==> src/rtl/z80_dma_pkg.sv <==
`default_nettype none
// ============================================================================
// Module      : z80_dma_pkg
// Description : Shared types and constants for the Z80 memory-fill/copy DMA
//               controller: transfer state encoding, mode encoding,
//               address/length/data widths and an address increment helper.
// Revision    : 1.0  initial release
// ============================================================================
package z80_dma_pkg;

    localparam int ADDR_W = 16;
    localparam int LEN_W  = 16;
    localparam int DATA_W = 8;

    localparam logic MODE_FILL = 1'b0;
    localparam logic MODE_COPY = 1'b1;

    typedef enum logic [2:0] {
        ST_IDLE = 3'd0,
        ST_REQ  = 3'd1,
        ST_RD   = 3'd2,
        ST_WR   = 3'd3,
        ST_REL  = 3'd4
    } dma_state_t;

    // Natural 16-bit rollover gives the FFFF -> 0000 wrap.
    function automatic logic [ADDR_W-1:0] addr_inc(input logic [ADDR_W-1:0] a);
        return a + ADDR_W'(1);
    endfunction

endpackage : z80_dma_pkg
`default_nettype wire

==> src/rtl/z80_dma_timeout.sv <==
`default_nettype none
// ============================================================================
// Module      : z80_dma_timeout
// Description : Loadable down-counter used to bound the wait for bus
//               acknowledge. Present only when Z80_DMA_TIMEOUT_EN is defined.
// Ports       : clk       - clock
//               reset_n   - asynchronous active-low reset
//               load_i    - reload counter with TIMEOUT_CYC-1
//               en_i      - count while waiting for acknowledge
//               expired_o - high while enabled and the count has run out
// Revision    : 1.0  initial release
// ============================================================================
module z80_dma_timeout #(
    parameter int TIMEOUT_CYC = 256
) (
    input  logic clk,
    input  logic reset_n,
    input  logic load_i,
    input  logic en_i,
    output logic expired_o
);

    localparam int CNT_W = $clog2(TIMEOUT_CYC + 1);

    logic [CNT_W-1:0] cnt_q;

    // Loaded with TIMEOUT_CYC-1 so that expiry is seen on the edge exactly
    // TIMEOUT_CYC cycles after the controller enters its request state.
    always_ff @(posedge clk or negedge reset_n) begin
        if (!reset_n) begin
            cnt_q <= '0;
        end else if (load_i) begin
            cnt_q <= CNT_W'(TIMEOUT_CYC - 1);
        end else if (en_i && (cnt_q != '0)) begin
            cnt_q <= cnt_q - CNT_W'(1);
        end
    end

    assign expired_o = en_i && (cnt_q == '0);

endmodule : z80_dma_timeout
`default_nettype wire

==> src/rtl/z80_dma_ctrl.sv <==
`default_nettype none
// ============================================================================
// Module      : z80_dma_ctrl
// Description : Memory fill/copy DMA controller for a tv80s system. Requests
//               the CPU bus with BUSRQ, then performs fill (1 cycle/byte) or
//               copy (read + write, 2 cycles/byte) and releases the bus.
// Config      : Z80_DMA_TIMEOUT_EN - when defined, abort with an err pulse if
//               BUSAK is not seen within TIMEOUT_CYC cycles of requesting.
// Ports       : clk, reset_n            - clock, async active-low reset
//               start, mode             - transfer request, 0 fill / 1 copy
//               src_addr, dst_addr, len - operands, latched on accepted start
//               fill_val                - fill byte
//               busy, done, err         - status (done/err one-cycle pulses)
//               cpu_busrq_n/cpu_busak_n - CPU bus request / acknowledge
//               bus_own                 - controller owns the memory bus
//               mem_a, mem_do, mem_di   - memory address / write / read data
//               mem_mreq_n/rd_n/wr_n    - memory strobes, active low
// Revision    : 1.0  initial release
// ============================================================================
module z80_dma_ctrl
    import z80_dma_pkg::*;
#(
    parameter int TIMEOUT_CYC = 256
) (
    input  logic              clk,
    input  logic              reset_n,
    input  logic              start,
    input  logic              mode,
    input  logic [ADDR_W-1:0] src_addr,
    input  logic [ADDR_W-1:0] dst_addr,
    input  logic [LEN_W-1:0]  len,
    input  logic [DATA_W-1:0] fill_val,
    output logic              busy,
    output logic              done,
    output logic              err,
    output logic              cpu_busrq_n,
    input  logic              cpu_busak_n,
    output logic              bus_own,
    output logic [ADDR_W-1:0] mem_a,
    output logic [DATA_W-1:0] mem_do,
    input  logic [DATA_W-1:0] mem_di,
    output logic              mem_mreq_n,
    output logic              mem_rd_n,
    output logic              mem_wr_n
);

    dma_state_t        state_q;
    logic [ADDR_W-1:0] src_q, dst_q, mem_a_q;
    logic [LEN_W-1:0]  cnt_q;
    logic [DATA_W-1:0] fill_q, mem_do_q;
    logic              mode_q, busy_q, done_q, err_q, busrq_n_q, bus_own_q;
    logic              mreq_n_q, rd_n_q, wr_n_q;

    // Post-byte pointer/count values, used when a write completes.
    logic [ADDR_W-1:0] src_d, dst_d;
    logic [LEN_W-1:0]  cnt_d;

    assign src_d = addr_inc(src_q);
    assign dst_d = addr_inc(dst_q);
    assign cnt_d = cnt_q - LEN_W'(1);

    logic tmo_expired;

`ifdef Z80_DMA_TIMEOUT_EN
    logic tmo_load;
    logic tmo_en;

    assign tmo_load = (state_q == ST_IDLE) && start && (len != '0);
    assign tmo_en   = (state_q == ST_REQ);

    z80_dma_timeout #(
        .TIMEOUT_CYC (TIMEOUT_CYC)
    ) u_timeout (
        .clk       (clk),
        .reset_n   (reset_n),
        .load_i    (tmo_load),
        .en_i      (tmo_en),
        .expired_o (tmo_expired)
    );
`else
    // REQ waits forever; TIMEOUT_CYC is only referenced so the parameter
    // stays part of the interface in both builds.
    assign tmo_expired = 1'b0 & (TIMEOUT_CYC != 0);
`endif

    always_ff @(posedge clk or negedge reset_n) begin
        if (!reset_n) begin
            state_q   <= ST_IDLE;
            src_q     <= '0;
            dst_q     <= '0;
            cnt_q     <= '0;
            mode_q    <= MODE_FILL;
            fill_q    <= '0;
            busy_q    <= 1'b0;
            done_q    <= 1'b0;
            err_q     <= 1'b0;
            busrq_n_q <= 1'b1;
            bus_own_q <= 1'b0;
            mem_a_q   <= '0;
            mem_do_q  <= '0;
            mreq_n_q  <= 1'b1;
            rd_n_q    <= 1'b1;
            wr_n_q    <= 1'b1;
        end else begin
            done_q <= 1'b0;
            err_q  <= 1'b0;
            case (state_q)
                ST_IDLE: begin
                    if (start) begin
                        if (len != '0) begin
                            src_q     <= src_addr;
                            dst_q     <= dst_addr;
                            cnt_q     <= len;
                            mode_q    <= mode;
                            fill_q    <= fill_val;
                            busy_q    <= 1'b1;
                            busrq_n_q <= 1'b0;
                            state_q   <= ST_REQ;
                        end else begin
                            done_q <= 1'b1;
                        end
                    end
                end
                ST_REQ: begin
                    if (!cpu_busak_n) begin
                        bus_own_q <= 1'b1;
                        mreq_n_q  <= 1'b0;
                        if (mode_q == MODE_COPY) begin
                            mem_a_q <= src_q;
                            rd_n_q  <= 1'b0;
                            state_q <= ST_RD;
                        end else begin
                            mem_a_q  <= dst_q;
                            mem_do_q <= fill_q;
                            wr_n_q   <= 1'b0;
                            state_q  <= ST_WR;
                        end
                    end else if (tmo_expired) begin
                        busrq_n_q <= 1'b1;
                        busy_q    <= 1'b0;
                        err_q     <= 1'b1;
                        state_q   <= ST_IDLE;
                    end
                end
                ST_RD: begin
                    // The negedge-registered memory has mem_di valid by the
                    // end of the read cycle, so it is captured straight into
                    // the write data register.
                    rd_n_q   <= 1'b1;
                    wr_n_q   <= 1'b0;
                    mem_a_q  <= dst_q;
                    mem_do_q <= mem_di;
                    state_q  <= ST_WR;
                end
                ST_WR: begin
                    src_q  <= src_d;
                    dst_q  <= dst_d;
                    cnt_q  <= cnt_d;
                    wr_n_q <= 1'b1;
                    if (cnt_d != '0) begin
                        if (mode_q == MODE_COPY) begin
                            mem_a_q <= src_d;
                            rd_n_q  <= 1'b0;
                            state_q <= ST_RD;
                        end else begin
                            mem_a_q  <= dst_d;
                            mem_do_q <= fill_q;
                            wr_n_q   <= 1'b0;
                            state_q  <= ST_WR;
                        end
                    end else begin
                        bus_own_q <= 1'b0;
                        mreq_n_q  <= 1'b1;
                        busrq_n_q <= 1'b1;
                        state_q   <= ST_REL;
                    end
                end
                ST_REL: begin
                    if (cpu_busak_n) begin
                        done_q  <= 1'b1;
                        busy_q  <= 1'b0;
                        state_q <= ST_IDLE;
                    end
                end
                default: begin
                    state_q <= ST_IDLE;
                end
            endcase
        end
    end

    assign busy        = busy_q;
    assign done        = done_q;
    assign err         = err_q;
    assign cpu_busrq_n = busrq_n_q;
    assign bus_own     = bus_own_q;
    assign mem_a       = mem_a_q;
    assign mem_do      = mem_do_q;
    assign mem_mreq_n  = mreq_n_q;
    assign mem_rd_n    = rd_n_q;
    assign mem_wr_n    = wr_n_q;

endmodule : z80_dma_ctrl
`default_nettype wire

==> config.mk <==
export PLATFORM = asap7
export DESIGN_NAME = z80_dma_ctrl
export DESIGN_NICKNAME = d
export VERILOG_FILES = /design/src/rtl/z80_dma_pkg.sv /design/src/rtl/z80_dma_timeout.sv /design/src/rtl/z80_dma_ctrl.sv
export SDC_FILE = /design/constraint.sdc
export NUM_CORES = 1
export LEC_CHECK = 0
export BUFFER_PORTS_ARGS = -buffer_cell BUFx3_ASAP7_75t_R
export CAP_MARGIN = 20
export CORE_UTILIZATION = 50
export CORNER = TC
export CTS_BUF_LIST = BUFx4_ASAP7_75t_R
export DETAILED_ROUTE_END_ITERATION = 7
export GPL_TIMING_DRIVEN = 0
export HOLD_SLACK_MARGIN = 2.0
export PLACE_DENSITY = 0.8
export SLEW_MARGIN = 40
export SYNTH_ARGS = -nofsm -noshare
export SYNTH_HDL_FRONTEND = slang
export SYNTH_HIERARCHICAL = 1
export SYNTH_MINIMUM_KEEP_SIZE = 0
export SYNTH_SLANG_ARGS = --single-unit
==> constraint.sdc <==
# times in ps, capacitances in fF
create_clock -name clk -period 430 [get_ports clk]
set_input_delay 43 -clock clk [delete_from_list [all_inputs] [get_ports clk]]
set_output_delay 43 -clock clk [all_outputs]
set_load 1 [all_outputs]
* Yosys cells after proc, flatten, opt, wreduce, memory -nomap -nowiden
Cells that the tools add are included.
W data, S select, Z words.
** Storage, ports and cells
- Logic and storage cells :: 95
- Output and inout bits :: 32
- Input bits :: 69
- Register bits after elaboration :: 91
** Operators by class
- $add $sub $neg :: 3
- Reduce and logical (&&, ||, !) cells :: 15
- Equality and inequality tests :: 11
- Muxes and demuxes :: 51
** Operators by type and width (count)
- $mux W16 :: 10
- $pmux W16 S2 :: 3
- $pmux W16 S3 :: 1
- $add A16 B1 Y16 const B :: 2
- $reduce_bool A16 Y1 :: 2
- $mux W8 :: 3
- $pmux W8 S3 :: 1
- $mux W1 :: 20
- $sub A16 B1 Y16 const B :: 1
- $mux W3 :: 5
- $pmux W3 S5 :: 1
- $reduce_and A3 Y1 :: 5
- $ne A2 B2 Y1 const B :: 7
- $reduce_and A4 Y1 :: 3
- $pmux W1 S2 :: 5
- $eq A3 B2 Y1 const B :: 2
- $pmux W1 S3 :: 2
- $reduce_bool A2 Y1 :: 3
- $eq A3 B1 Y1 const B :: 1
- $eq A3 B3 Y1 const B :: 1
- $logic_not A3 Y1 :: 1
- $reduce_bool A3 Y1 :: 1

* Longest topological paths before layout
Gate-level depths: netlist (run 1).
- Depth in word-level cells :: 4
- Mapped depth :: 9
- Gate-level depth less buffers :: 6

* Worst setup path before layout (run 1)
OpenSTA, ideal clock, no wires.
- Kind :: reg2reg
- Start point :: register cnt_q[4]
- End point :: register mem_a_q[10] (netlist: mem_a[10])
- Cell stages (with the launch flop) :: 9
- Period minus slack after synthesis :: 378.0 ps
- Slack :: 52.0 ps
- Path buffers :: 2
- Library setup time :: 28.5 ps
- Arrival time :: 349.5 ps
- Required time :: 401.5 ps
- Cell sequence :: DFFASRHQNx1 -> AND5x2 -> AND4x1 -> XNOR2x2 -> OR5x1 -> OR3x1 -> BUFx6f -> BUFx12f -> AOI22x1
** Between the ends
- Cells in the longest elaborated chain, start to end :: 4
** RTL lines
- from (decl) :: line z80_dma_ctrl.sv:49 : logic [LEN_W-1:0] cnt_q;
- from (signal assigned) :: line z80_dma_ctrl.sv:113 : cnt_q <= len;
- from (signal assigned) :: line z80_dma_ctrl.sv:158 : cnt_q <= cnt_d;
- $sub A16 B1 Y16 :: line z80_dma_ctrl.sv:60 : assign cnt_d = cnt_q - LEN_W'(1);
- $reduce_bool A16 Y1 :: line z80_dma_ctrl.sv:160 : if (cnt_d != '0) begin
- $ne A2 B2 Y1 (no source line)
- $reduce_and A3 Y1 (no source line)
- to (signal assigned) :: line z80_dma_ctrl.sv:151 : mem_a_q <= dst_q;
- to (signal assigned) :: line z80_dma_ctrl.sv:162 : mem_a_q <= src_d;
- to (signal assigned) :: line z80_dma_ctrl.sv:166 : mem_a_q <= dst_d;
- to (decl) :: line z80_dma_ctrl.sv:48 : logic [ADDR_W-1:0] src_q, dst_q, mem_a_q;
No other way between the ends.
A chain may end at the register's enable or synchronous reset.

* Worst setup path after layout (run 1)
Ends and elaborated chain as after synthesis.

==> results of run 1 <==
cell families (layout without fill, tap and decap cells):
logic type | count (synthesis) | in the layout
compound gates | 230 | 230
simple gates | 175 | 175
buf+inv | 141 | 284
other cells | 2 | 92
flops | 91 | 91
xor+xnor | 21 | 21
stage by stage:
stage | cells | util (%) | setup WS, ps
6_report | 991 | 62.0 | 26.2
3_3_place_gp | 947 | 59.7 | 29.0
5_1_grt | 991 | 62.0 | 16.8
3_5_place_dp | 947 | 59.8 | 26.7
2_1_floorplan | 750 | - | 52.0
4_1_cts | 984 | 61.4 | 28.3
metal layers:
| layer | vias up | track usage (%) | routed length [um] |
|---|---|---|---|
| M3 | 708 | 22.2 | 1060 |
| M4 | 85 | 3.05 | 344 |
| M5 | 0 | 2.85 | 76 |
| M7 | - | 0 | 0 |
| M2 | 4087 | 27.8 | 777 |
| M6 | 0 | 0 | 0 |
| M1 | 2739 | - | - |
critical path, delay by kind of cell, from the launching register on:
kind,cells,cell delay [ps]
compound gates,1,15
buf+inv,2,46
xor+xnor,1,40
simple gates,4,195
flops,1,85
state kept, by name, summed over array words and instances, names as in the netlist:
signal       cells
cnt_q           16
dst_q           16
mem_a           16
src_q           16
fill_q           8
mem_do           8
state_q          3
bus_own          1
busy             1
cpu_busrq_n      1
done             1
mem_mreq_n       1
mem_rd_n         1
mem_wr_n         1
mode_q           1
power groups by stage:
| stage | registers, mW | clock network [mW] | logic [mW] |
|---|---|---|---|
| 2_1_floorplan | 0.401 | 0 | 0.540 |
| 3_3_place_gp | 0.412 | 0 | 0.678 |
| 3_5_place_dp | 0.414 | 0 | 0.684 |
| 4_1_cts | 0.407 | 0.130 | 0.689 |
| 5_1_grt | 0.413 | 0.138 | 0.726 |
| 6_report | 0.408 | 0.128 | 0.695 |
cell usage in the layout, fill, tap and decap left out, types with 16 or more instances in the layout:
cell type    netlist  routed
AO32x1            28      28
AND3x1            33      33
INVx1             93      93
AO21x1            84      84
NAND2x1           16      16
OA21x2            22      22
NOR2x1            24      24
AND2x2            16      16
AOI22x1           27      27
BUFx3              3     101
DFFASRHQNx1       91      91
TIEHIx1            1      91
OR3x1             23      23
OR4x1             21      21
BUFx2             37      64
final timing paths:
kind                                    end  slack, ps
worst min register to register     mem_a[7]         56
min in group asynchronous          mem_a[1]          7
max in group asynchronous       cpu_busrq_n        372
worst min-delay path               src_q[5]          6
worst max-delay path              mem_a[10]         26
worst max register to register    mem_a[10]         26
cell type report:
cell class / instances / area [um^2] / share of cell area, %
Buffer: 47 / 4.33 / 3.96
Clock buffer: 9 / 0.919 / 0.840
Clock inverter: 6 / 0.408 / 0.373
Inverter: 94 / 4.13 / 3.77
Multi-Input combinational cell: 426 / 46.9 / 42.9
Sequential cell: 91 / 34.5 / 31.5
Tap cell: 98 / 2.86 / 2.61
Tie cell: 92 / 4.02 / 3.68
Timing Repair Buffer: 128 / 11.3 / 10.3
==> key figures, run 1 <==
STA
  – Pins Over Slew Limit: 0
  – Setup TNS: 0 ps
  – RSZ-0062 raised after global routing: false
  – Fin Hold WS: 5.83 ps
  – Fin Clk Skew: 5.34 ps
  – Worst-Margin Slew: 95.5 ps
  – Fmax: 2480 MHz
  – Final hold violations: 0
  – Max-slew headroom: 70.1%
  – Final period util: 93.9%
  – # setup viols final: 0
  – Final min period: 404 ps

Clocking
  – Worst-Skew Late Latency: 67 ps
  – H-tree Lvls: 3
  – Hold Buf Count CTS: 22
  – Resized Gates After CTS: 0
  – Setup repair bufs after CTS: 0
  – CTS max path bufs: 2
  – Clock sink total: 91
  – CTS buffer count: 9
  – CTS tree: built
  – Worst-path clk slew: 28 ps
  – Root Driver: BUFx4

Worst hold path
  – Type of the tightest min-delay check: primary input to flop
  – HP Start: src_addr[5]
  – WHS Path Cells: 3

Synthesis
  – Distinct cells, synth: 45
  – Dominant synthesized flop cell: DFFASRHQNx1
  – Yosys Warn Count: 32
  – Post-synthesis xor/xnor area fraction: 3.82%
  – Syn avg cell area: 0.136 um^2
  – FFs w/ async S/R, synth: 100%
  – Post-Synthesis Cells: 660
  – Most common library cells after synthesis: INVx1, DFFASRHQNx1, AO21x1
  – Most common cell in the synthesized netlist: INVx1
  – Adder-Cell Fraction of Synth Area: 0%
  – Compound-gate portion of the synthesized area: 29.2%
  – Leading area contributor after synthesis: DFFASRHQNx1
  – Top cells by area, synth: DFFASRHQNx1, AO21x1, INVx1, AOI22x1, AO32x1
  – Sequential share of the synthesized area: 38.3%
  – Yosys reg bits: 91
  – Simple-gate share of the synthesized area: 19.1%
  – Synth top area share: 38.3%
  – Post-synthesis cell area: 90.0 um^2
  – Largest family of logic cells by synthesized area: compound AO/OA/AOI/OAI gates

Floorplan
  – Core ar.: 176 um^2
  – IO Count: 101
  – Die area: 238 um^2
  – Chip height: 15.4 um
  – Starting utilization of the core area: 51.0%
  – Die width: 15.4 um
  – FP Rows: 49

Drt
  – Routed wire length: 2260 um
  – First-pass DRT Iterations: 4
  – Routed Antenna Nets: 0
  – Detailed Route Iter0 Violations: 245
  – Via/cell ratio: 7.69
  – # DRC: 0
  – Wirelength per Cell: 2.28 um
  – Routed via count: 7619

Power
  – Net Switching: 514 uW
  – VDD IR max: 3.40 mV
  – Clock share of power: 10.4%
  – Leakage: 87.9 nW
  – Sw frac: 41.8%
  – Logic pwr share: 56.5%
  – Total Power: 1.23 mW
  – Internal power: 717 uW
  – Pwr dens: 11300 nW/um^2
  – Flop pwr share: 33.1%

Worst setup path
  – CP max stage delay: 85 ps
  – Critical-path cell list: AND5x2 > AND4x1 > XNOR2x2 > OR5x1 > OR3x1 > BUFx6f > BUFx12f > AOI22x1
  – Worst r2r src: cnt_q[4]
  – WP data arrival: 451 ps
  – Crit path kind: flop to flop
  – Critical path's slowest cell: DFFASRHQNx1
  – Crit path from: cnt_q[4]
  – Worst Path Max Fanout: 10
  – Critical Path Start Type: flop
  – FF-to-FF path depth: 8
  – Crit end category: flop
  – CP required: 477 ps

Place
  – Placed inst area: 105 um^2
  – GP Congestion: 0.591
  – Half-perimeter wire length after detailed placement: 1660 um
  – PortBufs: 99

Job
  – Total of max-cap violations: 0

GRT
  – First-pass GRT wire length: 3530 um
  – GRT Total Usage: 11.4%
  – Pin count of the biggest net entering global routing: 92
  – Gr ovfl total: 0
  – Vias in the first global route: 6805

Final layout
  – Post-route cell area: 109 um^2
  – Fin nets: 958
  – Layout area overhead: 21.6%
  – Layout cell share with drive strength beyond 1: 32.9%
  – ANT cells: 0
  – Fillers: 985

Outcome
  – Status: finished, final reports clean
Note: power is estimated with default switching activity, not from simulation.
==> run 2: changes to the inputs <==
Settings changed: BUFFER_PORTS_ARGS -buffer_cell BUFx3_ASAP7_75t_R to -buffer_cell BUFx2_ASAP7_75t_R, SLEW_MARGIN 40 to 20.
==> run 2 against run 1 <==
Sequential power about the same; die area stayed put; clock skew decreased by 0.57 ps.
==> key figures, run 2 (same netlist as run 1, synthesis figures left out) <==
Drt
  – Routed Antenna Nets: 0 (unchanged)
  – Routed via count: 7489 (was 7619)
  – Routed wire length: 2250 um (was 2260 um)
  – Detailed Route Iter0 Violations: 291 (was 245)
  – First-pass DRT Iterations: 4 (unchanged)
  – # DRC: 0 (unchanged)
  – Via/cell ratio: 7.56 (was 7.69)
  – Wirelength per Cell: 2.27 um (was 2.28 um)

Worst setup path
  – Crit end category: flop (unchanged)
  – Worst setup endpoint: mem_a[6] (was mem_a[10])
  – R2R setup slack: 22 ps (was 26 ps)
  – CP required: 479 ps (was 477 ps)
  – Worst r2r src: cnt_q[4] (unchanged)
  – Crit path kind: flop to flop (unchanged)
  – Critical Path Start Type: flop (unchanged)
  – Worst Path Max Fanout: 10 (unchanged)
  – Crit path from: cnt_q[4] (unchanged)
  – WP data arrival: 456 ps (was 451 ps)
  – FF-to-FF path depth: 8 (unchanged)
  – Reg2Reg Capture Point: mem_a[6] (was mem_a[10])

Outcome
  – Status: finished, final reports clean (unchanged)

Final layout
  – ANT cells: 0 (unchanged)
  – Most common cell after layout, fill and taps aside: BUFx2 (was BUFx3)
  – Most frequent cells in the layout: BUFx2, INVx1, DFFASRHQNx1, TIEHIx1, AO21x1 (was BUFx3, INVx1, DFFASRHQNx1, TIEHIx1, AO21x1)
  – Fin util: 61.3% (was 62.0%)
  – Layout area overhead: 20.3% (was 21.6%)
  – Layout cell share with drive strength beyond 1: 32.9% (unchanged)
  – Fin nets: 957 (was 958)

Place
  – GP Congestion: 0.591 (about the same)
  – PortBufs: 99 (unchanged)
  – Half-perimeter wire length after detailed placement: 1670 um (was 1660 um)

Clocking
  – CTS buffer count: 9 (unchanged)
  – Setup repair bufs after CTS: 0 (unchanged)
  – H-tree Lvls: 3 (unchanged)
  – CTS tree: built (unchanged)
  – Clock sink total: 91 (unchanged)
  – Worst-Skew Late Latency: 67 ps (about the same)
  – Worst-path clk slew: 28 ps (about the same)
  – CTS max path bufs: 2 (unchanged)
  – Root Driver: BUFx4 (unchanged)

STA
  – Final period util: 94.8% (was 93.9%)
  – Fin Hold WS: 6.81 ps (was 5.83 ps)
  – Fmax: 2450 MHz (was 2480 MHz)
  – RSZ-0062 raised after global routing: false (unchanged)
  – Max-slew headroom: 70.2% (was 70.1%)
  – Final min period: 408 ps (was 404 ps)
  – Final hold violations: 0 (unchanged)
  – Pins Over Slew Limit: 0 (unchanged)
  – Fin Clk Skew: 4.77 ps (was 5.34 ps)
  – Worst-Margin Slew: 95.4 ps (was 95.5 ps)
  – # setup viols final: 0 (unchanged)
  – Setup TNS: 0 ps (unchanged)

Floorplan
  – Die width: 15.4 um (unchanged)
  – IO Count: 101 (unchanged)
  – FP Rows: 49 (unchanged)
  – Starting utilization of the core area: 51.0% (unchanged)
  – Die area: 238 um^2 (unchanged)
  – Core ar.: 176 um^2 (unchanged)
  – Chip height: 15.4 um (unchanged)

Job
  – Total of max-cap violations: 0 (unchanged)

Power
  – VDD IR max: 3.16 mV (was 3.40 mV)
  – Pwr dens: 11300 nW/um^2 (about the same)
  – Leakage: 84.7 nW (was 87.9 nW)

GRT
  – Vias in the first global route: 6775 (was 6805)
  – Gr ovfl total: 0 (unchanged)
  – First-pass GRT wire length: 3500 um (was 3530 um)
  – Pin count of the biggest net entering global routing: 45 (was 92)
  – GRT Total Usage: 11.4% (about the same)

Worst hold path
  – Type of the tightest min-delay check: primary input to flop (unchanged)
[run 2: changes by cell type in the layout (fill, tap and decap cells not counted), sizes merged]
cell	before	now
BUF	184	185
INV	100	99
[run 2: layout make-up]
class,instances,area [um^2]
fillers,1012,68.2
inverters,94,4.13
tie cells,92,4.02
plain buffers,47,4.33
multi-input cells,426,46.9
flip-flops and latches,91,34.5
well taps,98,2.86
clock inverters,5,0.350
repair buffers,127,10.0
clock buffers,11,1.12
[run 2: worst min path at each step]
stage | start | to | slack, ps | cells after the start
after detailed placement | reset_n | mem_a[7] | 49 | 1
after floorplan | reset_n | cpu_busrq_n | 16 | 0
after global routing | dst_addr[9] | dst_q[9] | 2 | 3
final | dst_addr[9] | dst_q[9] | 7 | 3
after global placement | cpu_busrq_n | cpu_busrq_n | 57 | 1
after CTS | dst_addr[2] | dst_q[2] | 3 | 2
[run 2: worst max-delay path: stages (launching register included)]
cell	delay, ps
DFFASRHQNx1	86
AND5x2	60
AND4x1	43
XNOR2x2	39
OR5x1	54
OR3x1	38
BUFx6f	24
BUFx12f	22
AOI22x1	15
[run 2: per-stage QoR]
| stage | worst slack (ps) | cells | cell area (um^2) | total power [mW] |
|---|---|---|---|---|
| after floorplan | 52.0 | 750 | 93.9 | 0.941 |
| after global placement | 28.7 | 947 | 104 | 1.07 |
| after detailed placement | 26.4 | 949 | 105 | 1.08 |
| after CTS | 28.1 | 989 | 108 | 1.22 |
| after global routing | 16.0 | 991 | 108 | 1.26 |
| final | 22.3 | 991 | 108 | 1.22 |
[run 2: report_power, final]
part | internal, mW | leakage (nW) | switching (mW)
clock network | 0.0500 | 1.67 | 0.0868
logic | 0.334 | 68.0 | 0.345
registers | 0.325 | 15.0 | 0.0829
[run 2: timing repair]
item,CTS,global route
hold endpoints to repair,32,2
hold buffers,24,2
resized for setup,0,0
[run 2: metal layers]
metal | vias to the layer above | track usage [%] | wire, um
M1 | 2737 | - | -
M2 | 4026 | 26.9 | 772
M3 | 654 | 22.7 | 1080
M4 | 72 | 3.10 | 331
M5 | 0 | 3.15 | 65
M6 | 0 | 0 | 0
M7 | - | 0 | 0
